<file path="src/rtl/rng_delay.sv">
// Random-delay generator: on a rising rng_resume, waits MIN_MS + LFSR[RANGE_BITS-1:0] ms, then raises rnd_ready.
// Define RNG_FAST_SIM_EN to bypass the ms prescaler (every WAIT cycle is a tick).
module rng_delay #(
  parameter int unsigned CLK_FREQ_HZ = 50_000_000,
  parameter int unsigned MIN_MS      = 1000,
  parameter int unsigned RANGE_BITS  = 12
) (
  input  logic        clock,
  input  logic        reset,
  input  logic        rng_resume,
  output logic        rnd_ready,
  output logic        busy,
  output logic [15:0] delay_ms,
  output logic [15:0] lfsr_q
);

  localparam logic [15:0] RANGE_MASK = 16'((32'd1 << RANGE_BITS) - 32'd1);
  localparam logic [15:0] MIN_DELAY  = 16'(MIN_MS);
  localparam logic [15:0] LFSR_SEED  = 16'hACE1;
  localparam logic [15:0] LFSR_TAPS  = 16'hB400;

  typedef enum logic [1:0] {
    S_IDLE,
    S_LOAD,
    S_WAIT,
    S_READY
  } state_t;

  state_t      r_state;
  state_t      w_state_nxt;
  logic        r_resume_q;
  logic        w_req;
  logic        w_tick;
  logic [15:0] r_lfsr;
  logic [15:0] r_rem;
  logic [15:0] r_delay;
  logic [15:0] w_pick;
  logic        r_ready;
  logic        r_busy;

  assign w_req  = rng_resume & ~r_resume_q;
  assign w_pick = MIN_DELAY + (r_lfsr & RANGE_MASK);

  // Free-running in every state so the user's button timing randomises the pick.
  always_ff @(posedge clock or posedge reset) begin
    if (reset) begin
      r_lfsr     <= LFSR_SEED;
      r_resume_q <= 1'b0;
    end else begin
      r_lfsr     <= (r_lfsr >> 1) ^ (r_lfsr[0] ? LFSR_TAPS : '0);
      r_resume_q <= rng_resume;
    end
  end

`ifdef RNG_FAST_SIM_EN
  assign w_tick = 1'b1;
`else
  localparam int unsigned TICK_DIV = CLK_FREQ_HZ / 1000;
  localparam int unsigned PRESC_W  = (TICK_DIV > 1) ? $clog2(TICK_DIV) : 1;

  logic [PRESC_W-1:0] r_presc;

  assign w_tick = (r_presc == PRESC_W'(TICK_DIV - 1));

  // Cleared in LOAD so the first tick lands exactly TICK_DIV cycles into WAIT.
  always_ff @(posedge clock or posedge reset) begin
    if (reset) begin
      r_presc <= '0;
    end else if (r_state == S_LOAD) begin
      r_presc <= '0;
    end else if (r_state == S_WAIT) begin
      r_presc <= w_tick ? '0 : r_presc + 1'b1;
    end
  end
`endif

  always_ff @(posedge clock or posedge reset) begin
    if (reset) begin
      r_state <= S_IDLE;
    end else begin
      r_state <= w_state_nxt;
    end
  end

  always_comb begin
    w_state_nxt = r_state;
    case (r_state)
      S_IDLE:  if (w_req) w_state_nxt = S_LOAD;
      S_LOAD:  w_state_nxt = S_WAIT;
      S_WAIT:  if (w_tick && (r_rem == 16'd1)) w_state_nxt = S_READY;
      S_READY: if (w_req) w_state_nxt = S_LOAD;
      default: w_state_nxt = S_IDLE;
    endcase
  end

  always_ff @(posedge clock or posedge reset) begin
    if (reset) begin
      r_rem   <= '0;
      r_delay <= '0;
    end else if (r_state == S_LOAD) begin
      r_rem   <= w_pick;
      r_delay <= w_pick;
    end else if ((r_state == S_WAIT) && w_tick) begin
      r_rem   <= r_rem - 16'd1;
    end
  end

  // Outputs registered from the next state so they change on the same edge as the state.
  always_ff @(posedge clock or posedge reset) begin
    if (reset) begin
      r_busy  <= 1'b0;
      r_ready <= 1'b0;
    end else begin
      r_busy  <= (w_state_nxt == S_LOAD) || (w_state_nxt == S_WAIT);
      r_ready <= (w_state_nxt == S_READY);
    end
  end

  assign rnd_ready = r_ready;
  assign busy      = r_busy;
  assign delay_ms  = r_delay;
  assign lfsr_q    = r_lfsr;

endmodule
</file>
<file path="config.mk">
export PLATFORM = asap7
export DESIGN_NAME = rng_delay
export DESIGN_NICKNAME = d
export VERILOG_FILES = /design/src/rtl/rng_delay.sv
export SDC_FILE = /design/constraint.sdc
export NUM_CORES = 1
export LEC_CHECK = 0
export BUFFER_PORTS_ARGS = -buffer_cell BUFx2_ASAP7_75t_R
export CAP_MARGIN = 20
export CORE_ASPECT_RATIO = 1.75
export CORE_MARGIN = 0.5
export CORE_UTILIZATION = 50
export CORNER = TC
export DETAILED_ROUTE_END_ITERATION = 12
export GPL_TIMING_DRIVEN = 0
export MAX_ROUTING_LAYER = M5
export PLACE_DENSITY = 0.81
export SYNTH_ARGS = -nofsm -noshare
export SYNTH_HDL_FRONTEND = slang
export SYNTH_SLANG_ARGS = --single-unit
</file>
<file path="constraint.sdc">
# times in ps, capacitances in fF
create_clock -name clock -period 405 [get_ports clock]
set_input_delay 81 -clock clock [delete_from_list [all_inputs] [get_ports clock]]
set_output_delay 81 -clock clock [all_outputs]
set_load 2 [all_outputs]
</file>
==> results_dict.tcl, run 1 <==
set metrics [dict create \
    outcome "completed" \
    peakVddDrop_mv 2.885 \
    wl_per_cell_um 1.778 \
    crit_arrival_ps 410 \
    cp_slowest_cell "DFFASRHQNx1" \
    synthTopCellsByArea "DFFASRHQNx1 48%, INVx1 5.5%, OR3x1 3.7%" \
    layout-drive-gt1-share_pct 26.95 \
    crit_buf_inv 2 \
    fin_skew_ps 4.228 \
    critPathMaxFanout 10 \
    initial_core_util_pct 51.38 \
    period_share_pct 90.48 \
    period_needed_ps 366.4 \
    cts-root-buf "BUFx4" \
    worstSetupPathDepth 7 \
    cts_tree "built" \
    power_density_nw_per_um2 10790 \
    routed_via_density 6.468 \
    synthToLayoutAreaGrowth_pct 20.45 \
    synth_top_area_cell "DFFASRHQNx1" \
    grt_pass1_wl_um 1661 \
    synth.avg_cell_area_um2 0.1450 \
    cp-start-kind "flop" \
    timing.critical_path.mode_cell "OR5x1" \
    sw_frac_of_total_pct 40.83 \
    cp_data_required_time_ps 449 \
    core-area_um2 100.7 \
    synthDistinctLibCells 33 \
    hold_buffers 0 \
    seqPwrFrac_pct 36.3 \
    hold_depth 1 \
    syn-instance-count 357 \
    cp_top_family "simple AND/OR/NAND/NOR gates" \
    numPortBuffers 33 \
    dp_hpwl_um 779.2 \
    postCtsSetupRepairBufs 0 \
    path_cells "OR4x1 > BUFx6f > OR5x1 > OR5x1 > BUFx3 > OR3x1 > AOI21x1" \
    h-tree-depth 3 \
    drc 0 \
    drv_slew 0 \
    yosysSeqAreaShare_pct 48.34 \
    grt_setup_unrepaired "no" \
    maxCapViolCount 0 \
    mostFrequentLayoutCells "66 x DFFASRHQNx1, 66 x TIEHIx1, 64 x INVx1, 52 x BUFx2, 22 x OR3x1" \
    p_sw_w 0.0002747 \
    critPathLaunch "r_presc[1]$_DFFE_PP0P_" \
    num_vias 3706 \
    ff2ff_setup_slack_ps 39 \
    yosysWarningCount 1 \
    setup_violations 0 \
    initialDrtViolationCount 60 \
    r2r_cells 7 \
    clk_pin_slew_ps 23 \
    pin_count 37 \
    relSlewSlack_pct 76.95 \
    num_antenna_cells 0 \
    max_stage_delay_ps 81 \
    cts_buffer_depth 2 \
    cp-endpoint "r_rem[13]$_DFFE_PP0P_" \
    p_int_w 0.0003980 \
    syn_area_um2 51.76 \
    cts_sinks 66 \
    synth_top_cell_area_share_pct 48.34 \
    gr-total-overflow 0 \
    r2r-start "r_presc[1]$_DFFE_PP0P_" \
    timing.rr.end "r_rem[13]$_DFFE_PP0P_" \
    fill_cells 528 \
    die-area_um2 125.7 \
    path_class "reg -> reg" \
    firstDrtPassIters 3 \
    cts_resized 0 \
    clkLatencyLatePin_ps 63 \
    clock_power_share_pct 20.6 \
    cp-end-kind "flop" \
    hold_violations 0 \
    wirelength_um 1019 \
    grt_pass1_vias 3662 \
    cts_made_buffers 9 \
    combPwrFrac_pct 43.1 \
    async_flop_share_pct 100.0 \
    clock.fmax_ghz 2.729 \
    postRouteAntennaNets 0 \
    fin_area_um2 62.34 \
    track_usage_pct 13.55 \
    placed_cell_area_um2 60.61 \
    gp_congestion 0.5823 \
    die_height_um 14.46 \
    final.setup.tns_ps 0 \
    grt_max_degree 32 \
    tightest_slew_ps 73.77 \
    ys.flop_type "DFFASRHQNx1" \
    hold_class "in -> reg" \
    fin_hold_ws_ps 18.37 \
    num-nets-final 473 \
    die_w_um 8.691 \
    power_leakage_nw 44.44 \
    ys_ff_latch 66 \
    rows 49 \
]
[cells in the mapped netlist, drive strengths merged (10+ instances only)]
cell type and n:
AOI21 10, OAI21 15, OR3 22, BUF 22
OR4 16, INV 65, AND3 17, NAND2 14
DFFASRHQN 66, AND2 12, OA21 12, AO21 14
XNOR2 11
[flip-flops by register name, summed over array words and instances, names as in the netlist]
| register | cells |
|---|---|
| lfsr_q | 16 |
| r_presc | 16 |
| r_rem | 16 |
| delay_ms | 13 |
| r_state | 2 |
| busy | 1 |
| r_resume_q | 1 |
| rnd_ready | 1 |
[power groups by stage]
| stage | sequential (W) | combinational [W] | clock, W |
|---|---|---|---|
| 2_1_floorplan | 0.000243 | 0.000236 | 0 |
| 3_3_place_gp | 0.000248 | 0.000281 | 0 |
| 3_5_place_dp | 0.000249 | 0.000287 | 0 |
| 4_1_cts | 0.000244 | 0.000288 | 0.000139 |
| 5_1_grt | 0.000247 | 0.000301 | 0.000146 |
| 6_report | 0.000244 | 0.000290 | 0.000139 |
[area by class of cell]
| class | count | area (um^2) | area share [%] |
|---|---|---|---|
| Buffer | 22 | 1.764 | 2.830 |
| Clock buffer | 11 | 1.298 | 2.081 |
| Clock inverter | 5 | 0.4374 | 0.7016 |
| Inverter | 65 | 2.858 | 4.584 |
| Multi-Input combinational cell | 202 | 22.05 | 35.36 |
| Sequential cell | 66 | 25.02 | 40.13 |
| Tap cell | 98 | 2.858 | 4.584 |
| Tie cell | 69 | 3.018 | 4.841 |
| Timing Repair Buffer | 35 | 3.047 | 4.888 |
[worst min-delay path by stage]
stage / startpoint / to / slack [ps]
5_1_grt: rng_resume / r_resume_q$_DFF_PP0_ / 14
3_3_place_gp: lfsr_q[15]$_DFF_PP1_ / lfsr_q[14]$_DFF_PP0_ / 50
3_5_place_dp: lfsr_q[15]$_DFF_PP1_ / lfsr_q[14]$_DFF_PP0_ / 51
2_1_floorplan: lfsr_q[1]$_DFF_PP0_ / lfsr_q[0]$_DFF_PP1_ / 53
4_1_cts: rng_resume / r_resume_q$_DFF_PP0_ / 17
6_report: rng_resume / r_resume_q$_DFF_PP0_ / 18
[logic make-up (layout without fill, tap and decap cells)]
family                 after synthesis  in the layout  share of synthesized area (%)
flip-flops                          66             66                          48.34
XOR/XNOR                            14             14                          4.338
other                                2             69                         0.1690
buffers and inverters               87            138                          8.901
AND/OR/NAND/NOR                    110            110                          20.23
AO/OA/AOI/OAI                       78             78                          18.03
[layer usage]
metal / wire (um) / track usage [%]
M2: 319 / 19.29
M6: 0 / -
M5: 25 / 3.271
M4: 58 / 2.050
M7: 0 / -
M3: 616 / 25.25
[metrics by stage]
step / util, % / total power, W / instances / worst slack [ps]
floorplan: - / 0.0004793 / 424 / 59.20
global placement: 59.52 / 0.0005285 / 555 / -22.03
detailed placement: 60.17 / 0.0005351 / 557 / 42.89
CTS: 61.89 / 0.0006712 / 573 / 40.91
global route: 61.89 / 0.0006939 / 573 / 33.98
finish: 61.89 / 0.0006727 / 573 / 38.56
Note: power is estimated with default switching activity, not from simulation.
==> run 2, diff against run 1 <==
--- a/config.mk
+++ b/config.mk
@@ -14,7 +14,7 @@
 export DETAILED_ROUTE_END_ITERATION = 12
 export GPL_TIMING_DRIVEN = 0
 export MAX_ROUTING_LAYER = M5
-export PLACE_DENSITY = 0.81
+export PLACE_DENSITY_LB_ADDON = 0.3
 export SYNTH_ARGS = -nofsm -noshare
 export SYNTH_HDL_FRONTEND = slang
 export SYNTH_SLANG_ARGS = --single-unit
==> results_dict.tcl, run 2 (same netlist as run 1, synthesis figures left out) <==
set metrics [dict create \
    h-tree-depth 3 \
    path_class "reg -> reg" \
    track_usage_pct 13.38 \
    cts-root-buf "BUFx4" \
    m2_length_um 319 \
    clock.fmax_ghz 2.705 \
    power_density_nw_per_um2 10780 \
    die-area_um2 125.7 \
    grt_setup_unrepaired "no" \
    crit_arrival_ps 427 \
    combPwrFrac_pct 43.1 \
    wl_per_cell_um 1.743 \
    cts_resized 0 \
    postRouteAntennaNets 0 \
    num_vias 3636 \
    drv_slew 0 \
    cts_sinks 66 \
    min_to "r_resume_q$_DFF_PP0_" \
    outcome "completed" \
    hold_class "in -> reg" \
    clk_pin_slew_ps 23 \
    timing.rr.end "r_rem[4]$_DFFE_PP0P_" \
    grt_pass1_vias 3510 \
    seqCellArea_um2 25.02 \
    numPortBuffers 33 \
    relSlewSlack_pct 68.84 \
    die_height_um 14.46 \
    cp_data_required_time_ps 462 \
    postCtsSetupRepairBufs 0 \
    multi_input_area_um2 22.05 \
    gr-total-overflow 0 \
    fill_cells 540 \
    sw_frac_of_total_pct 40.77 \
    gp_congestion 0.5715 \
    dp_cells 557 \
    mostFrequentLayoutCells "66 x DFFASRHQNx1, 66 x TIEHIx1, 64 x INVx1, 52 x BUFx2, 22 x OR3x1" \
    clock_power_share_pct 20.6 \
    seqPwrFrac_pct 36.3 \
    power_w 0.0006719 \
    critPathMaxFanout 10 \
    hp-start "rng_resume" \
    hold_buffers 0 \
    maxCapViolCount 0 \
    synthToLayoutAreaGrowth_pct 20.45 \
    drc 0 \
    r2r-start "r_presc[1]$_DFFE_PP0P_" \
    wirelength_um 999 \
    period_needed_ps 369.7 \
    final.setup.tns_ps 0 \
    cp-start-kind "flop" \
    setup_violations 0 \
    tightest_slew_ps 99.72 \
    hold_violations 0 \
    p_sw_w 0.0002739 \
    cts_tree "built" \
    firstDrtPassIters 4 \
    finalNonFillerCells 573 \
    hold_depth 1 \
    initial_core_util_pct 51.38 \
    fin_skew_ps 4.444 \
    grt_pass1_wl_um 1627 \
    wl_m4_um 55 \
    cts_made_buffers 9 \
    cp-end-kind "flop" \
    rows 49 \
    clkLatencyLatePin_ps 63 \
    ff2ff_setup_slack_ps 35 \
    num_antenna_cells 0 \
    peakVddDrop_mv 3.068 \
    pin_count 37 \
    die_w_um 8.691 \
    core-area_um2 100.7 \
    routed_via_density 6.346 \
    m3_length_um 594 \
    period_share_pct 91.28 \
    layout-drive-gt1-share_pct 26.95 \
    cts_buffer_depth 2 \
    setup_ws_ps 35.31 \
    num-nets-final 473 \
    p_int_w 0.0003980 \
    initialDrtViolationCount 50 \
    pre_cts_ws_ps 40.75 \
    grt_max_degree 27 \
    dp_hpwl_um 762.4 \
    r2r_cells 7 \
    power_leakage_nw 44.44 \
]
[run 2: final cells by class]
type                            instances  area share [%]
Tie cell                               69           4.841
Buffer                                 22           2.830
Tap cell                               98           4.584
Clock inverter                          5          0.7016
Multi-Input combinational cell        202           35.36
Timing Repair Buffer                   35           4.888
Inverter                               65           4.584
Sequential cell                        66           40.13
Clock buffer                           11           2.081
[run 2: through the flow]
stage          hold slack, ps  cell area (um^2)  utilization [%]
3_5_place_dp            50.05             60.61            60.17
2_1_floorplan           52.81             54.69                -
4_1_cts                 16.90             62.34            61.89
3_3_place_gp            50.83             59.95            59.52
6_report                18.00             62.34            61.89
5_1_grt                 13.36             62.34            61.89
[run 2: critical path, cell delays in order, from the launching register on]
cell,delay [ps]
DFFASRHQNx1,83
OR4x1,50
BUFx6f,25
OR5x1,63
OR5x1,47
BUFx3,29
OR3x1,32
AO32x1,31
[run 2: power groups by stage]
| stage | clock network, W | registers, W | logic [W] |
|---|---|---|---|
| after floorplan | 0 | 0.000243 | 0.000236 |
| after global placement | 0 | 0.000247 | 0.000282 |
| after detailed placement | 0 | 0.000248 | 0.000288 |
| after CTS | 0.000140 | 0.000244 | 0.000289 |
| after global routing | 0.000147 | 0.000247 | 0.000302 |
| final | 0.000138 | 0.000244 | 0.000290 |
[run 2: worst max path at each step]
stage | from | end | slack [ps] | depth (start not counted)
after floorplan | reset | lfsr_q[0]$_DFF_PP1_ | 59 | 1
after global placement | reset | lfsr_q[5]$_DFF_PP1_ | -23 | 2
after detailed placement | r_presc[1]$_DFFE_PP0P_ | r_rem[13]$_DFFE_PP0P_ | 41 | 7
after CTS | r_presc[1]$_DFFE_PP0P_ | r_presc[15]$_DFFE_PP0P_ | 39 | 6
after global routing | r_presc[1]$_DFFE_PP0P_ | r_presc[15]$_DFFE_PP0P_ | 29 | 6
final | r_presc[1]$_DFFE_PP0P_ | r_rem[4]$_DFFE_PP0P_ | 35 | 7
[run 2: layer usage]
metal	track usage, %	vias to the layer above	share of wire [%]
M1	-	1374	-
M7	-	-	0
M6	-	0	0
M2	19.83	2023	32
M3	24.13	206	59
M4	2.050	33	5.5
M5	3.469	0	3.0
==> run 3, diff against run 2 <==
--- a/config.mk
+++ b/config.mk
@@ -5,7 +5,7 @@
 export SDC_FILE = /design/constraint.sdc
 export NUM_CORES = 1
 export LEC_CHECK = 0
-export BUFFER_PORTS_ARGS = -buffer_cell BUFx2_ASAP7_75t_R
+export BUFFER_PORTS_ARGS = -buffer_cell BUFx3_ASAP7_75t_R
 export CAP_MARGIN = 20
 export CORE_ASPECT_RATIO = 1.75
 export CORE_MARGIN = 0.5
==> results_dict.tcl, run 3 (same netlist as run 1, synthesis figures left out) <==
set metrics [dict create \
    outcome "completed" \
    core-area_um2 100.7 \
    setup_ws_ps 35.69 \
    seqPwrFrac_pct 36.1 \
    hold_buffers 0 \
    routed_via_density 6.342 \
    p_int_w 0.0003992 \
    ff2ff_setup_slack_ps 36 \
    grt_setup_unrepaired "no" \
    placed_cell_area_um2 61.09 \
    period_needed_ps 369.3 \
    finalNonFillerCells 573 \
    initial_core_util_pct 51.38 \
    grt_util_m3_pct 24.37 \
    sw_frac_of_total_pct 40.78 \
    track_usage_pct 13.09 \
    layout-drive-gt1-share_pct 26.95 \
    use_m2_pct 18.69 \
    cts-root-buf "BUFx4" \
    timing.rr.end "r_rem[4]$_DFFE_PP0P_" \
    path_class "reg -> reg" \
    critPathMaxFanout 10 \
    combPwrFrac_pct 44.2 \
    gp_congestion 0.5673 \
    initialDrtViolationCount 87 \
    num_vias 3634 \
    power_leakage_nw 46.07 \
    pin_count 37 \
    fill_cells 542 \
    firstDrtPassIters 4 \
    num_antenna_cells 0 \
    setup_violations 0 \
    clock_power_share_pct 19.8 \
    dp_hpwl_um 749 \
    tightest_slew_ps 81.32 \
    synthToLayoutAreaGrowth_pct 21.21 \
    grt_max_degree 31 \
    cp_data_required_time_ps 462 \
    wirelength_um 985 \
    grt_pass1_vias 3474 \
    final.setup.tns_ps 0 \
    drc 0 \
    cts_made_buffers 9 \
    hold_depth 1 \
    cp-start-kind "flop" \
    num-nets-final 473 \
    relSlewSlack_pct 74.59 \
    drv_slew 0 \
    mostFrequentLayoutCells "66 x DFFASRHQNx1, 66 x TIEHIx1, 64 x INVx1, 34 x BUFx3, 22 x OR3x1" \
    pre_cts_ws_ps 40.33 \
    hold_class "in -> reg" \
    gr-total-overflow 0 \
    postRouteAntennaNets 0 \
    power_density_nw_per_um2 10750 \
    r2r-start "r_presc[1]$_DFFE_PP0P_" \
    numPortBuffers 33 \
    clock.fmax_ghz 2.708 \
    cts_buffer_depth 2 \
    multi_input_area_um2 22.05 \
    h-tree-depth 3 \
    dp_cells 557 \
    postCtsSetupRepairBufs 0 \
    die_height_um 14.46 \
    hp-start "rng_resume" \
    seqCellArea_um2 25.02 \
    peakVddDrop_mv 3.157 \
    crit_arrival_ps 426 \
    cts_resized 0 \
    die_w_um 8.691 \
    die-area_um2 125.7 \
    p_sw_w 0.0002749 \
    min_to "r_resume_q$_DFF_PP0_" \
    cts_tree "built" \
    use_m4_pct 2.278 \
    period_share_pct 91.19 \
    cts_sinks 66 \
    fin_skew_ps 4.138 \
    grt_pass1_wl_um 1589 \
    r2r_cells 7 \
    clkLatencyLatePin_ps 63 \
    fin_area_um2 62.74 \
    hold_violations 0 \
    clk_pin_slew_ps 22 \
    power_w 0.0006741 \
    rows 49 \
    maxCapViolCount 0 \
    cp-end-kind "flop" \
    wl_per_cell_um 1.719 \
    grt-busiest-layer "M3" \
]
[run 3: cell types whose count changed in the layout (fill, tap and decap cells not counted)]
cell	previous run	this run
BUFx2	52	20
BUFx8	1	0
INVx3	2	1
BUFx3	1	34
INVx4	1	2
[run 3: power by group through the flow]
stage,registers (W),clock network [W],logic [W]
floorplan,0.000243,0,0.000236
global placement,0.000247,0,0.000290
detailed placement,0.000248,0,0.000295
CTS,0.000243,0.000134,0.000296
global route,0.000246,0.000140,0.000308
finish,0.000243,0.000133,0.000298
[run 3: routing by layer]
layer	part of all wire, %	routed length [um]
M2	32	318
M3	59	585
M4	5.7	56
M5	2.5	25
M6	0	0
M7	0	0
[run 3: worst max-delay path by stage]
stage,slack [ps],end,start
2_1_floorplan,59,lfsr_q[0]$_DFF_PP1_,reset
3_3_place_gp,-22,lfsr_q[5]$_DFF_PP1_,reset
3_5_place_dp,40,r_rem[13]$_DFFE_PP0P_,r_presc[1]$_DFFE_PP0P_
4_1_cts,39,r_rem[4]$_DFFE_PP0P_,r_presc[1]$_DFFE_PP0P_
5_1_grt,32,r_rem[4]$_DFFE_PP0P_,r_presc[1]$_DFFE_PP0P_
6_report,36,r_rem[4]$_DFFE_PP0P_,r_presc[1]$_DFFE_PP0P_
[run 3: worst max-delay path: stages, from the launching register on]
cell and delay (ps):
DFFASRHQNx1 82, OR4x1 50, BUFx6f 25, OR5x1 64
OR5x1 48, BUFx3 29, OR3x1 31, AO32x1 32
[run 3: cell type report]
type	instances	area share, %
Inverter	65	4.555
Clock inverter	5	0.7204
Sequential cell	66	39.88
Tie cell	69	4.811
Timing Repair Buffer	35	5.624
Buffer	22	2.812
Multi-Input combinational cell	202	35.14
Tap cell	98	4.555
Clock buffer	11	1.906
[run 3: stage by stage]
step | util [%] | hold WS (ps)
2_1_floorplan | - | 52.81
3_3_place_gp | 59.99 | 51.62
3_5_place_dp | 60.65 | 51.15
4_1_cts | 62.28 | 15.40
5_1_grt | 62.28 | 13.33
6_report | 62.28 | 16.52
